File: src/rtl/fx_div.sv
// Signed fixed-point divider, iterative radix-2 restoring core, valid/ready on both sides.
// Define FXDIV_ROUND_EN to round the quotient magnitude half away from zero instead of truncating.
module fx_div #(
  parameter int unsigned WIDTH     = 32,
  parameter int unsigned NUM_WIDTH = 64,
  parameter int unsigned QFRAC     = 16
) (
  input  logic                 clk,
  input  logic                 rst_n,
  input  logic                 valid_in,
  output logic                 ready_out,
  input  logic [NUM_WIDTH-1:0] numerator,
  input  logic [WIDTH-1:0]     denominator,
  output logic                 valid_out,
  input  logic                 ready_in,
  output logic [WIDTH-1:0]     result,
  output logic                 div_by_zero
);

  localparam int unsigned CNT_W = $clog2(NUM_WIDTH + 1);
  localparam int unsigned MAG_W = NUM_WIDTH + 1;

  localparam logic [MAG_W-1:0] NEG_LIM = MAG_W'(1) << (WIDTH - 1);
  localparam logic [MAG_W-1:0] POS_LIM = NEG_LIM - MAG_W'(1);
  localparam logic [WIDTH-1:0] RES_MAX = {1'b0, {(WIDTH-1){1'b1}}};
  localparam logic [WIDTH-1:0] RES_MIN = {1'b1, {(WIDTH-1){1'b0}}};

  // QFRAC only documents where the caller placed the binary point.
  if (QFRAC > WIDTH) begin : g_qfrac_chk
    $error("fx_div: QFRAC exceeds WIDTH");
  end

  typedef enum logic [1:0] {
    S_IDLE,
    S_BUSY,
    S_DONE
  } state_t;

  state_t                 r_state;
  state_t                 w_state_nxt;
  logic                   w_accept;
  logic                   w_last;

  logic                   r_valid_out;
  logic                   r_ready_out;
  logic [WIDTH-1:0]       r_result;
  logic                   r_div_by_zero;

  logic [CNT_W-1:0]       r_cnt;
  logic [NUM_WIDTH-1:0]   r_q;
  logic [WIDTH-1:0]       r_rem;
  logic [WIDTH-1:0]       r_den;
  logic                   r_neg;
  logic                   r_num_neg;
  logic                   r_dbz;

  logic [NUM_WIDTH-1:0]   w_num_mag;
  logic [WIDTH-1:0]       w_den_mag;
  logic [WIDTH:0]         w_rem_sh;
  logic                   w_ge;
  logic                   w_round;
  logic [MAG_W-1:0]       w_qmag;
  logic [WIDTH-1:0]       w_res;

  assign valid_out   = r_valid_out;
  assign ready_out   = r_ready_out;
  assign result      = r_result;
  assign div_by_zero = r_div_by_zero;

  // Next-state decode.
  always_comb begin
    w_state_nxt = r_state;
    w_accept    = 1'b0;
    w_last      = 1'b0;
    case (r_state)
      S_IDLE: begin
        if (valid_in && r_ready_out) begin
          w_accept    = 1'b1;
          w_state_nxt = S_BUSY;
        end
      end
      S_BUSY: begin
        if (r_cnt == CNT_W'(NUM_WIDTH)) begin
          w_last      = 1'b1;
          w_state_nxt = S_DONE;
        end
      end
      S_DONE: begin
        if (ready_in) begin
          w_state_nxt = S_IDLE;
        end
      end
      default: w_state_nxt = S_IDLE;
    endcase
  end

  // State register; handshake outputs follow the next state so they are registered.
  always_ff @(posedge clk or negedge rst_n) begin
    if (!rst_n) begin
      r_state     <= S_IDLE;
      r_valid_out <= 1'b0;
      r_ready_out <= 1'b1;
    end else begin
      r_state     <= w_state_nxt;
      r_valid_out <= (w_state_nxt == S_DONE);
      r_ready_out <= (w_state_nxt == S_IDLE);
    end
  end

  // Magnitudes fit unsigned in the operand width, including the most-negative value.
  always_comb begin
    w_num_mag = numerator[NUM_WIDTH-1] ? (~numerator + NUM_WIDTH'(1)) : numerator;
    w_den_mag = denominator[WIDTH-1] ? (~denominator + WIDTH'(1)) : denominator;
    w_rem_sh  = {r_rem, r_q[NUM_WIDTH-1]};
    w_ge      = (w_rem_sh >= {1'b0, r_den});
`ifdef FXDIV_ROUND_EN
    w_round   = ({r_rem, 1'b0} >= {1'b0, r_den});
`else
    w_round   = 1'b0;
`endif
    w_qmag    = {1'b0, r_q} + MAG_W'(w_round);
    if (r_dbz) begin
      w_res = r_num_neg ? RES_MIN : RES_MAX;
    end else if (r_neg) begin
      w_res = (w_qmag > NEG_LIM) ? RES_MIN : WIDTH'(~w_qmag + MAG_W'(1));
    end else begin
      w_res = (w_qmag > POS_LIM) ? RES_MAX : WIDTH'(w_qmag);
    end
  end

  // Restoring iteration: dividend shifts out of r_q while quotient bits shift in.
  always_ff @(posedge clk or negedge rst_n) begin
    if (!rst_n) begin
      r_cnt         <= '0;
      r_q           <= '0;
      r_rem         <= '0;
      r_den         <= '0;
      r_neg         <= 1'b0;
      r_num_neg     <= 1'b0;
      r_dbz         <= 1'b0;
      r_result      <= '0;
      r_div_by_zero <= 1'b0;
    end else begin
      if (w_accept) begin
        r_cnt     <= '0;
        r_q       <= w_num_mag;
        r_rem     <= '0;
        r_den     <= w_den_mag;
        r_neg     <= numerator[NUM_WIDTH-1] ^ denominator[WIDTH-1];
        r_num_neg <= numerator[NUM_WIDTH-1];
        r_dbz     <= (denominator == '0);
      end else if ((r_state == S_BUSY) && !w_last) begin
        r_cnt <= r_cnt + CNT_W'(1);
        r_q   <= {r_q[NUM_WIDTH-2:0], w_ge};
        r_rem <= w_ge ? WIDTH'(w_rem_sh - {1'b0, r_den}) : WIDTH'(w_rem_sh);
      end
      if (w_last) begin
        r_result      <= w_res;
        r_div_by_zero <= r_dbz;
      end
    end
  end

endmodule

File: config.mk
export PLATFORM = ihp-sg13g2
export DESIGN_NAME = fx_div
export DESIGN_NICKNAME = d
export VERILOG_FILES = /design/src/rtl/fx_div.sv
export SDC_FILE = /design/constraint.sdc
export NUM_CORES = 1
export LEC_CHECK = 0
export ABC_CLOCK_PERIOD_IN_PS = 3600
export BUFFER_PORTS_ARGS = -buffer_cell sg13g2_buf_4
export CAP_MARGIN = 5
export CORE_ASPECT_RATIO = 1.1
export CORE_MARGIN = 20
export CORE_UTILIZATION = 40
export DETAILED_ROUTE_END_ITERATION = 10
export PLACE_DENSITY = 0.61
export RECOVER_POWER = 25
export REMOVE_ABC_BUFFERS = 1
export SYNTH_ARGS = -nofsm -noshare
export SYNTH_HDL_FRONTEND = slang
export SYNTH_SLANG_ARGS = --single-unit
File: constraint.sdc
create_clock -name clk -period 3.6 [get_ports clk]
set_input_delay 0.72 -clock clk [delete_from_list [all_inputs] [get_ports clk]]
set_output_delay 0.72 -clock clk [all_outputs]
set_load 0.02 [all_outputs]
======== Word level (Yosys, flattened, before mapping) ========
Cells that the tools add are included.
word-level totals
  flip-flop bits (word level) ............. 175
  input port bits ......................... 100
  output and inout port bits .............. 35
  logic and storage cells ................. 57
operators by class
  add/subtract/negate cells ............... 5
  magnitude comparators ................... 3
  equal/unequal tests ..................... 4
  muxes and demuxes ....................... 22
  bitwise logic cells ..................... 4
  reductions and logical operators ........ 7
operators by type and width
  cell                     count
  $mux W32                 9
  $mux W64                 3
  $add A32 B1 Y32 const B  2
  $add A64 B1 Y64 const B  1
  $gt A64 B31 Y1 const B   1
  $gt A64 B32 Y1 const B   1
  $not A32 Y32             2
  $not A64 Y64             1
  $ge A33 B32 Y1           1
  $logic_not A32 Y1        1
  $sub A32 B32 Y32         1
  $mux W7                  2
  $add A7 B1 Y7 const B    1
  $eq A7 B7 Y1 const B     1
  $mux W2                  3
  $pmux W2 S3              1
  $eq A2 B2 Y1 const B     2
  $logic_not A2 Y1         2
  $mux W1                  4
  $eq A2 B1 Y1 const B     1
  $logic_and A1 B1 Y1      2
  $reduce_bool A2 Y1       1
  $logic_not A1 Y1         1
  $xor A1 B1 Y1            1

======== Logic depth before layout (Yosys ltp) ========
Gate-level depths: netlist of run 1.
  word-level depth ........................ 7
  depth in mapped cells ................... 18

======== Worst setup path after synthesis of run 1 ========
No wires, ideal clock.
  kind .................................... in2reg
  from .................................... input port numerator[0]
  to ...................................... register r_q[62]
  arrival ................................. 2.765 ns
  required time ........................... 3.467 ns
  slack ................................... 0.702 ns
  stages .................................. 15
  cells stage by stage .................... nor4_2 > nand4_1 > nor4_2 > and4_1 > buf_4 > nand4_1 > or4_1 > buf_4 > or3_1 > or3_1 > buf_4 > nor3_2 > nor2b_2 > nand3b_1 > nand4_1
on the way
  longest elaborated chain between the ends .. 4
ends and longest elaborated chain
  item                  RTL line  text
  start, declared       12        input logic [NUM_WIDTH-1:0] numerator,
  $not A64 Y64          112       w_num_mag = numerator[NUM_WIDTH-1] ? (~numerator + NUM_WIDTH'(1)) : numerator;
  $add A64 B1 Y64       112
  $mux W64              112
  $mux W64              144       if (w_accept) begin
  end signal, assigned  146       r_q <= w_num_mag;
  end signal, assigned  154       r_q <= {r_q[NUM_WIDTH-2:0], w_ge};
  end, declared         50        logic [NUM_WIDTH-1:0] r_q;
No other way between the ends.
A chain may end at the register's enable or synchronous reset.

======== Worst setup path in the final report of run 1 ========
  from .................................... register r_rem[16]
  to ...................................... register r_rem[26]
on the way
  longest elaborated chain between the ends .. 4
ends and longest elaborated chain
  item                                                RTL line  text
  start, declared                                     51        logic [WIDTH-1:0] r_rem;
  start signal, assigned                              155       r_rem <= w_ge ? WIDTH'(w_rem_sh - {1'b0, r_den}) : WIDTH'(w_rem_sh);
  $sub A32 B32 Y32 or $ge A33 B32 Y1 (tied branches)  155, 115
  $mux W32 *                                          155
  $mux W32 *                                          152       end else if ((r_state == S_BUSY) && !w_last) begin
  $mux W32 *                                          144
Every way passes the cells marked *; elsewhere a longest branch is shown, timed or not. The select of a mux whose other input is x is not followed.

==> results.md, run 1 <==
* Status: complete, but fails checks
* Failing checks: max-fanout violations
* Worst r2r src: r_rem[16]
* Slowest stage cell, crit path: nand3_1
* Routed WL at between 40000 and 50000 microns
* Fin Setup TNS at 0 ns
* DR WL Metal4 at roughly 1300 microns
* Synth area leaders: dfrbpq_1 39%, o21ai_1 8.0%, nand2_1 6.0%, xor2_1 4.5%, a22oi_1 4.3%
* Setup violations, final at 0
* Power per cell area at 419 mW/mm^2
* Detail Placement HPWL at around 38000 microns
* Hold Path End: result[22]
* DRT Metal2 WL at between 20000 and 30000 microns
* Global Route Usage Sum at 8.47%
* H-tree depth at 5
* Slew Viols, Final at 0
* DR vias at about 11k
* Crit path DAT at roughly 3.2 ns
* Hold Fails Final Rpt at 0
* Ranking of synthesized cells by instance count: 191 x o21ai_1, 179 x nand2_1, 174 x dfrbpq_1, 125 x buf_1, 90 x nand3_1
* Vias in the first global route at around 11k
* Leak Pwr at just under 2000 nW
* Die width at 262 microns
* Root Buffer: buf_8
* Combinational power share at between 30% and 40%
* Sink count of the clock tree at about 170
* Ys Warns at 1
* Final Cycle Share at just over 80%
* RSZ-0062 raised after global routing: false
* Max-cap violations at 0
* First-pass GRT wire length at roughly 76000 microns
* Largest stage delay, worst path at 0.38 ns
* Core Area at roughly 0.054 sq mm
* Antenna violations before repair at 0
* Vias per cell at 6.56
* Flop pwr share at 43.6%
* WL Metal3 at 21600 microns
* Starting density of the core at between 40 and 50%
* Share of layout cells above drive strength 1 at 11.2%
* Clock share of power at between 10% and 20%
* Total Nets Final at 1827
* Sequential fraction of the synthesis area at 39.1%
* Max FO, Critical Path at 8
* Crit-path most repeated cell: o21ai_1
* Clk slew on worst S/H paths at 0.03 ns
* FF+latch count, synth at between 150 and 200
* Largest net degree at the start of global routing at 17
* Synth Instances at roughly 1.5k
* Overall die area at 0.0747 sq mm
* Internal power at just over 7 mW
* Switching Fraction at 32.9%
* Hold Crit Depth at 2
* Area of the mapped netlist at 0.0218 sq mm
* Worst vdd ir at 0.00600 V
* Sw power at between 3 and 4 mW
* Cell accounting for the most synthesized area: dfrbpq_1
* Worst-path cell chain: nand2b_1, nand4_1, o21ai_1, a22oi_1, or3_1, a21o_1, o21ai_1, a22oi_1, o21ai_1, nand3_1, buf_2, buf_1, nand3_1, nand4_1
* IO Count at between 100 and 150
* Fin cells at about 1.7k
* Overall power at around 11 mW
* Clock Skew at around 0.0072 ns
* Global route overflow at 0
* R2R Setup Slk at 0.64 ns
* CTS Buffer Depth at 3
* Fin area at 0.0252 sq mm
* Setup bufs post-CTS at 0
* Slew margin rel. at roughly 84%
* Reg2Reg Capture Point: r_rem[26]
* CTS tree: built
* Pre-Repair DR Iteration Count at 4
* Worst Hold Class: reg -> reg
* Worst path required time at about 3.9 ns
* Ant diodes at 0
* Critical path class: reg -> reg
* Hold Crit Start: result[22]
* Antenna-violating nets left at 0
* Area Overhead vs Synth at 15.7%
* GPL Wtd Cong at between 0.5 and 0.6
* Drt wl/cell at ~28 microns
* Max-fanout violation count at 1
* Skew-Pair Late Insertion Delay at roughly 0.38 ns
* Fmax at 338 MHz
* CP endpoint kind: flip-flop
* Hold Buf Count CTS at 0
* Num rows at 64
* Tap cells at 0
* Post-CTS sizing at 0
* Post-Place Cells at 1676
* I/O Buffers at between 100 and 150
* Die height at 285 microns
* Placed Area at ~0.024 sq mm
* Most frequent cell after synthesis: o21ai_1
* Total CTS buffers at around 50
* R2R cell count at 14
* Syn avg cell area at between 10 and 15 sq um
* Synth top area share at 39.1%
* CP Launch Type: flip-flop
* Main synth FF type: dfrbpq_1
* Minimum clock period at between 2 and 3 ns
* Remaining routing DRC violations at 0
* DRT iter0 DRCs at 578
* Worst slew pin tran at approximately 0.4 ns
* Count of cell types in the netlist at 35
-- registers in the layout, summed over array words and instances (netlist names) --
name	count
div_by_zero	1
r_rem	32
result	32
r_q	64
ready_out	1
r_state	2
r_dbz	1
r_den	32
r_neg	1
r_cnt	7
r_num_neg	1
-- how the worst max path moves through the flow --
stage,from,to,slack (ns),cells past startpoint
floorplan,valid_in,r_rem[27],-1.42,5
global placement,numerator[0],r_q[62],0.34,13
detailed placement,numerator[0],r_q[62],0.29,13
CTS,r_rem[16],r_rem[26],0.67,14
global route,r_rem[16],r_rem[26],0.41,14
finish,r_rem[16],r_rem[26],0.64,14
-- cells by family after synthesis --
family,share of synthesized area [%]
simple gates,28.2
flops,39.1
buf+inv,6.51
compound gates,16.3
mux,1.17
xor+xnor,8.67
-- worst max-delay path: cells and delay by family (launching register included) --
family | cells | cell delay [ns]
AO/OA/AOI/OAI | 6 | 1.10
flip-flops | 1 | 0.27
buffers and inverters | 2 | 0.35
AND/OR/NAND/NOR | 6 | 1.11
-- cell type report --
type	instances	area, sq um
clock inverter	14	76.2
fill	3254	28600
sequential	174	8520
multi-input combinational	1172	11800
clock buffer	49	1500
timing repair buffer	276	2970
inverter	54	294
-- cell usage in the layout, fill, tap and decap left out, drive strengths merged --
| cell | netlist | final |
|---|---|---|
| nor4 | 31 | 31 |
| or4 | 33 | 33 |
| a21o | 16 | 16 |
| nand2 | 181 | 181 |
| a221oi | 21 | 21 |
| nand3 | 90 | 90 |
| dfrbpq | 174 | 174 |
| and3 | 5 | 5 |
| and4 | 4 | 4 |
| xor2 | 68 | 68 |
| buf | 140 | 325 |
| mux2 | 14 | 14 |
| nor2b | 36 | 36 |
| a21oi | 42 | 42 |
| nand3b | 8 | 8 |
| o21ai | 191 | 191 |
| nand4 | 53 | 53 |
| xnor2 | 62 | 62 |
| or2 | 30 | 30 |
| or3 | 14 | 14 |
| nor2 | 80 | 80 |
| inv | 54 | 68 |
| and2 | 23 | 23 |
| nor3 | 41 | 41 |
| nand2b | 43 | 43 |
| a22oi | 86 | 86 |
-- routing by layer --
metal	share of wire [%]	vias to the layer above	GRT usage (%)
Metal5	0.0083	-	0
Metal4	2.6	2	0.0348
Metal3	45	218	13.7
Metal2	53	5252	21.0
Metal1	-	5939	-
-- through the flow --
step,utilization [%],hold WS (ns),worst slack (ns)
floorplan,-,0.263,-1.42
global placement,44.0,0.278,0.337
detailed placement,44.0,0.280,0.294
CTS,46.9,0.287,0.665
global route,46.9,0.304,0.410
finish,46.9,0.284,0.638
-- power groups by stage --
stage / sequential (mW) / clock, mW / combinational, mW
after CTS: 4.61 / 2.02 / 3.95
after global routing: 4.71 / 2.10 / 4.41
after global placement: 4.62 / 0 / 3.87
after detailed placement: 4.62 / 0 / 3.94
final: 4.60 / 1.99 / 3.96
after floorplan: 4.50 / 0 / 2.76
Note: power is estimated with default switching activity, not from simulation.
==> run 2, diff against run 1 <==
--- a/config.mk
+++ b/config.mk
@@ -5,14 +5,15 @@
 export SDC_FILE = /design/constraint.sdc
 export NUM_CORES = 1
 export LEC_CHECK = 0
-export ABC_CLOCK_PERIOD_IN_PS = 3600
+export ABC_AREA = 1
+export ABC_CLOCK_PERIOD_IN_PS = 2400
 export BUFFER_PORTS_ARGS = -buffer_cell sg13g2_buf_4
 export CAP_MARGIN = 5
 export CORE_ASPECT_RATIO = 1.1
 export CORE_MARGIN = 20
 export CORE_UTILIZATION = 40
 export DETAILED_ROUTE_END_ITERATION = 10
-export PLACE_DENSITY = 0.61
+export PLACE_DENSITY = 0.64
 export RECOVER_POWER = 25
 export REMOVE_ABC_BUFFERS = 1
 export SYNTH_ARGS = -nofsm -noshare
==> constraint.sdc (replaced) <==
create_clock -name clk -period 2.4 [get_ports clk]
set_input_delay 0.48 -clock clk [delete_from_list [all_inputs] [get_ports clk]]
set_output_delay 0.48 -clock clk [all_outputs]
set_load 0.02 [all_outputs]
==> results.md, run 2 <==
* Status: complete, but fails checks
* Failing checks: max-fanout violations, negative setup slack
* Synth top area share at between 40% and 50%
* DR vias at 12.4k
* Worst vdd ir at between 0.01 and 0.015 V
* Ant diodes at 0
* Slowest stage cell, crit path: nand3_1
* Skew-Pair Late Insertion Delay at roughly 0.37 ns
* IO Count at between 100 and 150
* Drt wl/cell at around 23 microns
* Syn avg cell area at around 13 sq um
* Cell accounting for the most synthesized area: dfrbpq_1
* Main synth FF type: dfrbpq_1
* Die height at approximately 280 microns
* Leak Pwr at ~1700 nW
* Hold Buf Count CTS at 0
* Crit path DAT at between 3 and 4 ns
* Worst Setup SP: numerator[1]
* Final Cycle Share at 141%
* Worst r2r src: r_q[1]
* FF+latch count, synth at ~170
* Slew margin rel. at 87.1%
* Largest net degree at the start of global routing at 17
* Worst slew pin tran at 0.323 ns
* Num rows at 63
* Area Overhead vs Synth at 34.8%
* First-pass GRT wire length at approximately 76000 microns
* Global route overflow at 0
* Sink count of the clock tree at roughly 170
* Hold Crit Start: r_cnt[6]
* Ranking of synthesized cells by instance count: 258 x nand2_1, 174 x dfrbpq_1, 164 x inv_1, 158 x o21ai_1, 150 x nor2_1
* Slew Viols, Final at 0
* Detail Placement HPWL at ~37000 microns
* Total Nets Final at approximately 2.3k
* Root Buffer: buf_8
* Tap cells at 0
* Synth Instances at between 1.5k and 2k
* Placed Area at about 0.025 sq mm
* Compound-Gate Fraction of Synth Area at 18.4%
* Worst slack at placement at -1.29 ns
* Starting density of the core at around two fifths
* Leading cell type in the layout, fill and taps excluded: buf_1
* Max-fanout violation count at 1
* Vias in the first global route at 12.1k
* Simple-gate area share of the yosys netlist at 27.5%
* XOR/XNOR Fraction of Synth Area at under 10%
* Most frequent cells in the layout: 434 x buf_1, 225 x nand2_1, 171 x dfrbpq_1
* Remaining routing DRC violations at 0
* DRT iter0 DRCs at around 600
* Fin area at 0.0286 sq mm
* Hold Fails Final Rpt at 0
* Core Area at around 0.052 sq mm
* CP endpoint kind: flip-flop
* Global Route Usage Sum at under 10%
* Area of the mapped netlist at around 0.021 sq mm
* Total CTS buffers at 49
* Ys Warns at 1
* Pre-Repair DR Iteration Count at 5
* Vias per cell at ~5.7
* Mux share of post-synthesis cell area at 0%
* Worst path required time at about 2.7 ns
* Largest family of logic cells by synthesized area: simple AND/OR/NAND/NOR gates
* CTS Buffer Depth at 3
* Die width at between 200 and 300 microns
* Minimum clock period at 3.39 ns
* Final worst-path setup slack at -0.994 ns
* RSZ-0062 raised after global routing: true
* Setup violations, final at approximately 110
* Largest Register: r_q
* Synth area leaders: dfrbpq_1 40%, nand2_1 8.8%, o21ai_1 6.8%, a22oi_1 5.4%, nor2_1 5.1%
* Power per cell area at 569 mW/mm^2
* Count of cell types in the netlist at 33
* Antenna violations before repair at 0
* H-tree depth at 5
* CTS tree: built
* Fmax at 295 MHz
* GPL Wtd Cong at between 0.5 and 0.6
* Routed WL at between 40000 and 50000 microns
* Overall die area at about 0.073 sq mm
* CP Launch Type: input pin
* Clk slew on worst S/H paths at ~0.03 ns
* Most frequent cell after synthesis: nand2_1
* Max FFs per register at between 60 and 70
* Critical path class: in -> reg
* Crit-path most repeated cell: buf_1
* Max-cap violations at 0
* I/O Buffers at about 130
* Max FO, Critical Path at 2
* Sequential fraction of the synthesis area at roughly 40%
* Clock Skew at between 0.009 and 0.01 ns
* Share of layout cells above drive strength 1 at roughly a fifth
* Largest stage delay, worst path at around 0.13 ns
* Worst Hold Class: reg -> reg
* Antenna-violating nets left at 0
==> run 2: cell count changes after synthesis, sizes merged, moves of 51 or more <==
cell,change
inv,+120
nand2,+91
nor2,+88
a21oi,+64
buf,-54
xor2,-51
==> run 2: worst max-delay path: cells and delay by family <==
kind	cells	cell delay (ns)
AND/OR/NAND/NOR	21	1.70
buffers and inverters	21	1.46
==> run 2: logic make-up after synthesis <==
logic type             Yosys count
AO/OA/AOI/OAI                  397
XOR/XNOR                        61
buffers and inverters          262
flip-flops                     174
AND/OR/NAND/NOR                689
==> run 2: routing by layer <==
layer	routed length, microns	track usage (%)	part of all wire (%)
Metal5	42	0	0.085
Metal4	1900	0.100	3.8
Metal2	27000	21.9	55
Metal3	20400	13.1	41
==> run 2: final timing paths <==
kind	end	slack (ns)	cells past startpoint
worst max-delay path	r_q[25]	-0.99	42
worst min-delay path	r_cnt[6]	0.29	1
worst max register to register	result[5]	-0.96	43
worst min register to register	r_cnt[6]	0.29	1
max in group asynchronous	r_cnt[6]	1.10	4
min in group asynchronous	r_den[29]	0.44	1
==> run 2: final cells by class <==
type	instances	area [sq um]
Clock buffer	49	1500
Multi-Input combinational cell	1147	11200
Timing Repair Buffer	624	6290
Fill cell	2939	23700
Inverter	174	1000
Sequential cell	174	8530
Clock inverter	14	76.2
==> run 2: power by group <==
group / total [mW] / switching (mW) / internal, mW
clock network: 2.98 / 0.984 / 1.99
logic: 6.75 / 3.52 / 3.23
registers: 6.54 / 0.642 / 5.90
==> run 2: repair_timing <==
| action | 4_1_cts | 5_1_grt |
|---|---|---|
| setup buffers | 88 | 65 |
| pin swaps | 7 | 75 |
| setup endpoints to repair | 109 | 114 |
| gates cloned | 0 | 0 |
| resized for setup | 43 | 164 |
==> run 2: through the flow <==
stage | hold slack, ns | power, mW | cells | utilization (%) | TNS, ns
floorplan | 0.265 | 10.1 | 1495 | - | -195.91
global placement | 0.277 | 12.2 | 1983 | 47.5 | -79.95
detailed placement | 0.282 | 12.3 | 1983 | 47.5 | -87.55
CTS | 0.266 | 15.4 | 2134 | 52.1 | -50.80
global route | 0.254 | 17.2 | 2182 | 54.7 | -87.87
finish | 0.287 | 16.3 | 2182 | 54.7 | -59.25
==> run 3, diff against run 2 <==
--- a/config.mk
+++ b/config.mk
@@ -5,7 +5,6 @@
 export SDC_FILE = /design/constraint.sdc
 export NUM_CORES = 1
 export LEC_CHECK = 0
-export ABC_AREA = 1
 export ABC_CLOCK_PERIOD_IN_PS = 2400
 export BUFFER_PORTS_ARGS = -buffer_cell sg13g2_buf_4
 export CAP_MARGIN = 5
@@ -13,7 +12,7 @@
 export CORE_MARGIN = 20
 export CORE_UTILIZATION = 40
 export DETAILED_ROUTE_END_ITERATION = 10
-export PLACE_DENSITY = 0.64
+export PLACE_DENSITY = 0.63
 export RECOVER_POWER = 25
 export REMOVE_ABC_BUFFERS = 1
 export SYNTH_ARGS = -nofsm -noshare
==> results.md, run 3 (synthesis results as in run 1) <==
* Layout fillers at about 3.2k
* Hold Buf Count CTS at 0
* Leading cell type in the layout, fill and taps excluded: buf_1
* Share of layout cells above drive strength 1 at between 10% and 20%
* Max FFs per register at 64
* Crit path DAT at 2.53 ns
* Slew margin rel. at around 83%
* Vias in the first global route at roughly 12k
* Overall power at around 16 mW
* Num rows at 64
* Minimum clock period at around 2.3 ns
* CTS Buffer Depth at 3
* DRT iter0 DRCs at roughly 630
* H-tree depth at 5
* Status: complete, but fails checks
* Drt wl/cell at 26.6 microns
* Vias per cell at about 6.3
* RSZ-0062 raised after global routing: true
* Die height at approximately 280 microns
* Placed Area at between 0.02 and 0.025 sq mm
* Tap cells at 0
* Largest Register: r_q
* Routed WL at 49700 microns
* Sink count of the clock tree at between 150 and 200
* Antenna violations before repair at 0
* Pre-Repair DR Iteration Count at 5
* Clk slew on worst S/H paths at ~0.03 ns
* Total CTS buffers at 49
* Largest net degree at the start of global routing at 17
* Detail Placement HPWL at between 30000 and 40000 microns
* Max-fanout violation count at 1
* Failing checks: max-fanout violations
* Antenna-violating nets left at 0
* Core Area at 0.0538 sq mm
* Global Route Usage Sum at under 10%
* Remaining routing DRC violations at 0
* Fin area at 0.0264 sq mm
* Power per cell area at 623 mW/mm^2
* Most frequent cells in the layout: 240 x buf_1, 191 x o21ai_1, 179 x nand2_1
* Worst vdd ir at about 0.015 V
* Global route overflow at 0
* CP endpoint kind: flip-flop
* Critical path class: reg -> reg
* Fin cells at 1866
* Leak Pwr at approximately 1900 nW
* Clock Skew at ~0.0083 ns
* Slew Viols, Final at 0
* Starting density of the core at approximately two fifths
* CP Launch Type: flip-flop
* IO Count at between 100 and 150
* First-pass GRT wire length at between 70000 and 80000 microns
* Final core utilization at around half
* Ant diodes at 0
* Max FO, Critical Path at 8
* I/O Buffers at ~130
* Worst Hold Class: in -> reg
* Max-cap violations at 0
* Fmax at roughly 440 MHz
* Worst path required time at roughly 2.6 ns
* Final Cycle Share at 95.5%
* Root Buffer: buf_8
* Hold Fails Final Rpt at 0
* Setup violations, final at 0
* Post-Place Cells at between 1.5k and 2k
* Worst slew pin tran at around 0.42 ns
* Overall die area at ~0.075 sq mm
* GPL Wtd Cong at ~0.52
* Skew-Pair Late Insertion Delay at approximately 0.38 ns
* DR vias at roughly 12k
* Area Overhead vs Synth at 21.0%
* Die width at 262 microns
* Total Nets Final at 1954
* CTS tree: built
-- run 3: cell count changes in the layout (fill, tap and decap cells not counted), sizes merged, moves of 21 or more --
cell    delta
o21ai     +33
a21oi     -64
or4       +33
nand2     -91
nand3b    -29
nand4     +50
buf      -221
or2       +30
a221oi    +21
inv      -120
nor2      -88
xor2      +51
-- run 3: path summary, 6_finish.rpt --
path	start	end	slack [ns]	depth (start not counted)
worst max-delay path	r_q[3]	result[20]	0.11	13
worst max register to register	r_q[3]	result[20]	0.11	13
max in group asynchronous	rst_n	r_q[17]	1.16	4
worst min-delay path	ready_in	r_state[1]	0.28	2
worst min register to register	result[23]	result[23]	0.28	2
min in group asynchronous	rst_n	r_cnt[4]	0.68	2
-- run 3: critical path: stages, from the launching register on --
cell and delay (ns):
dfrbpq_2 0.18, or4_1 0.25, nor4_2 0.22, and4_1 0.20
nand4_1 0.15, nor4_2 0.19, nand3b_1 0.19, nor2_2 0.11
nand2_2 0.06, o21ai_1 0.08, and3_2 0.20, buf_8 0.10
a221oi_1 0.11, o21ai_1 0.12
-- run 3: final cells by class --
cell class | instances | area, sq um | share of cell area [%]
Clock inverter | 14 | 76.2 | 0.289
Clock buffer | 49 | 1500 | 5.71
Timing Repair Buffer | 403 | 4060 | 15.4
Sequential cell | 174 | 8540 | 32.4
Inverter | 54 | 294 | 1.12
Multi-Input combinational cell | 1172 | 11900 | 45.1
-- run 3: per-stage QoR --
step                      setup TNS (ns)  hold slack, ns  setup slack, ns
final                                  0           0.284            0.108
after global routing               -2.13           0.247           -0.106
after global placement             -1.17           0.277           -0.151
after floorplan                  -211.07           0.263            -2.38
after CTS                              0           0.259         0.000201
after detailed placement           -1.42           0.280           -0.179
-- run 3: report_power, final --
group / total, mW / internal (mW) / switching (mW)
registers: 6.75 / 5.95 / 0.810
logic: 6.69 / 3.10 / 3.59
clock network: 2.98 / 2.00 / 0.978
total: 16.4 / 11.0 / 5.38
-- run 3: per-layer routing --
metal,track usage [%],wire [microns],up-vias
Metal5,0,4,-
Metal4,0,1130,2
Metal3,14.3,22600,195
Metal2,21.3,25900,5369
Metal1,-,-,6193
-- run 3: repair_timing --
| item | in CTS | in global routing |
|---|---|---|
| resized for setup | 0 | 29 |
| setup buffers | 0 | 13 |
| cloned | 0 | 0 |
| pin swaps | 1 | 45 |
| setup endpoints to repair | 1 | 58 |
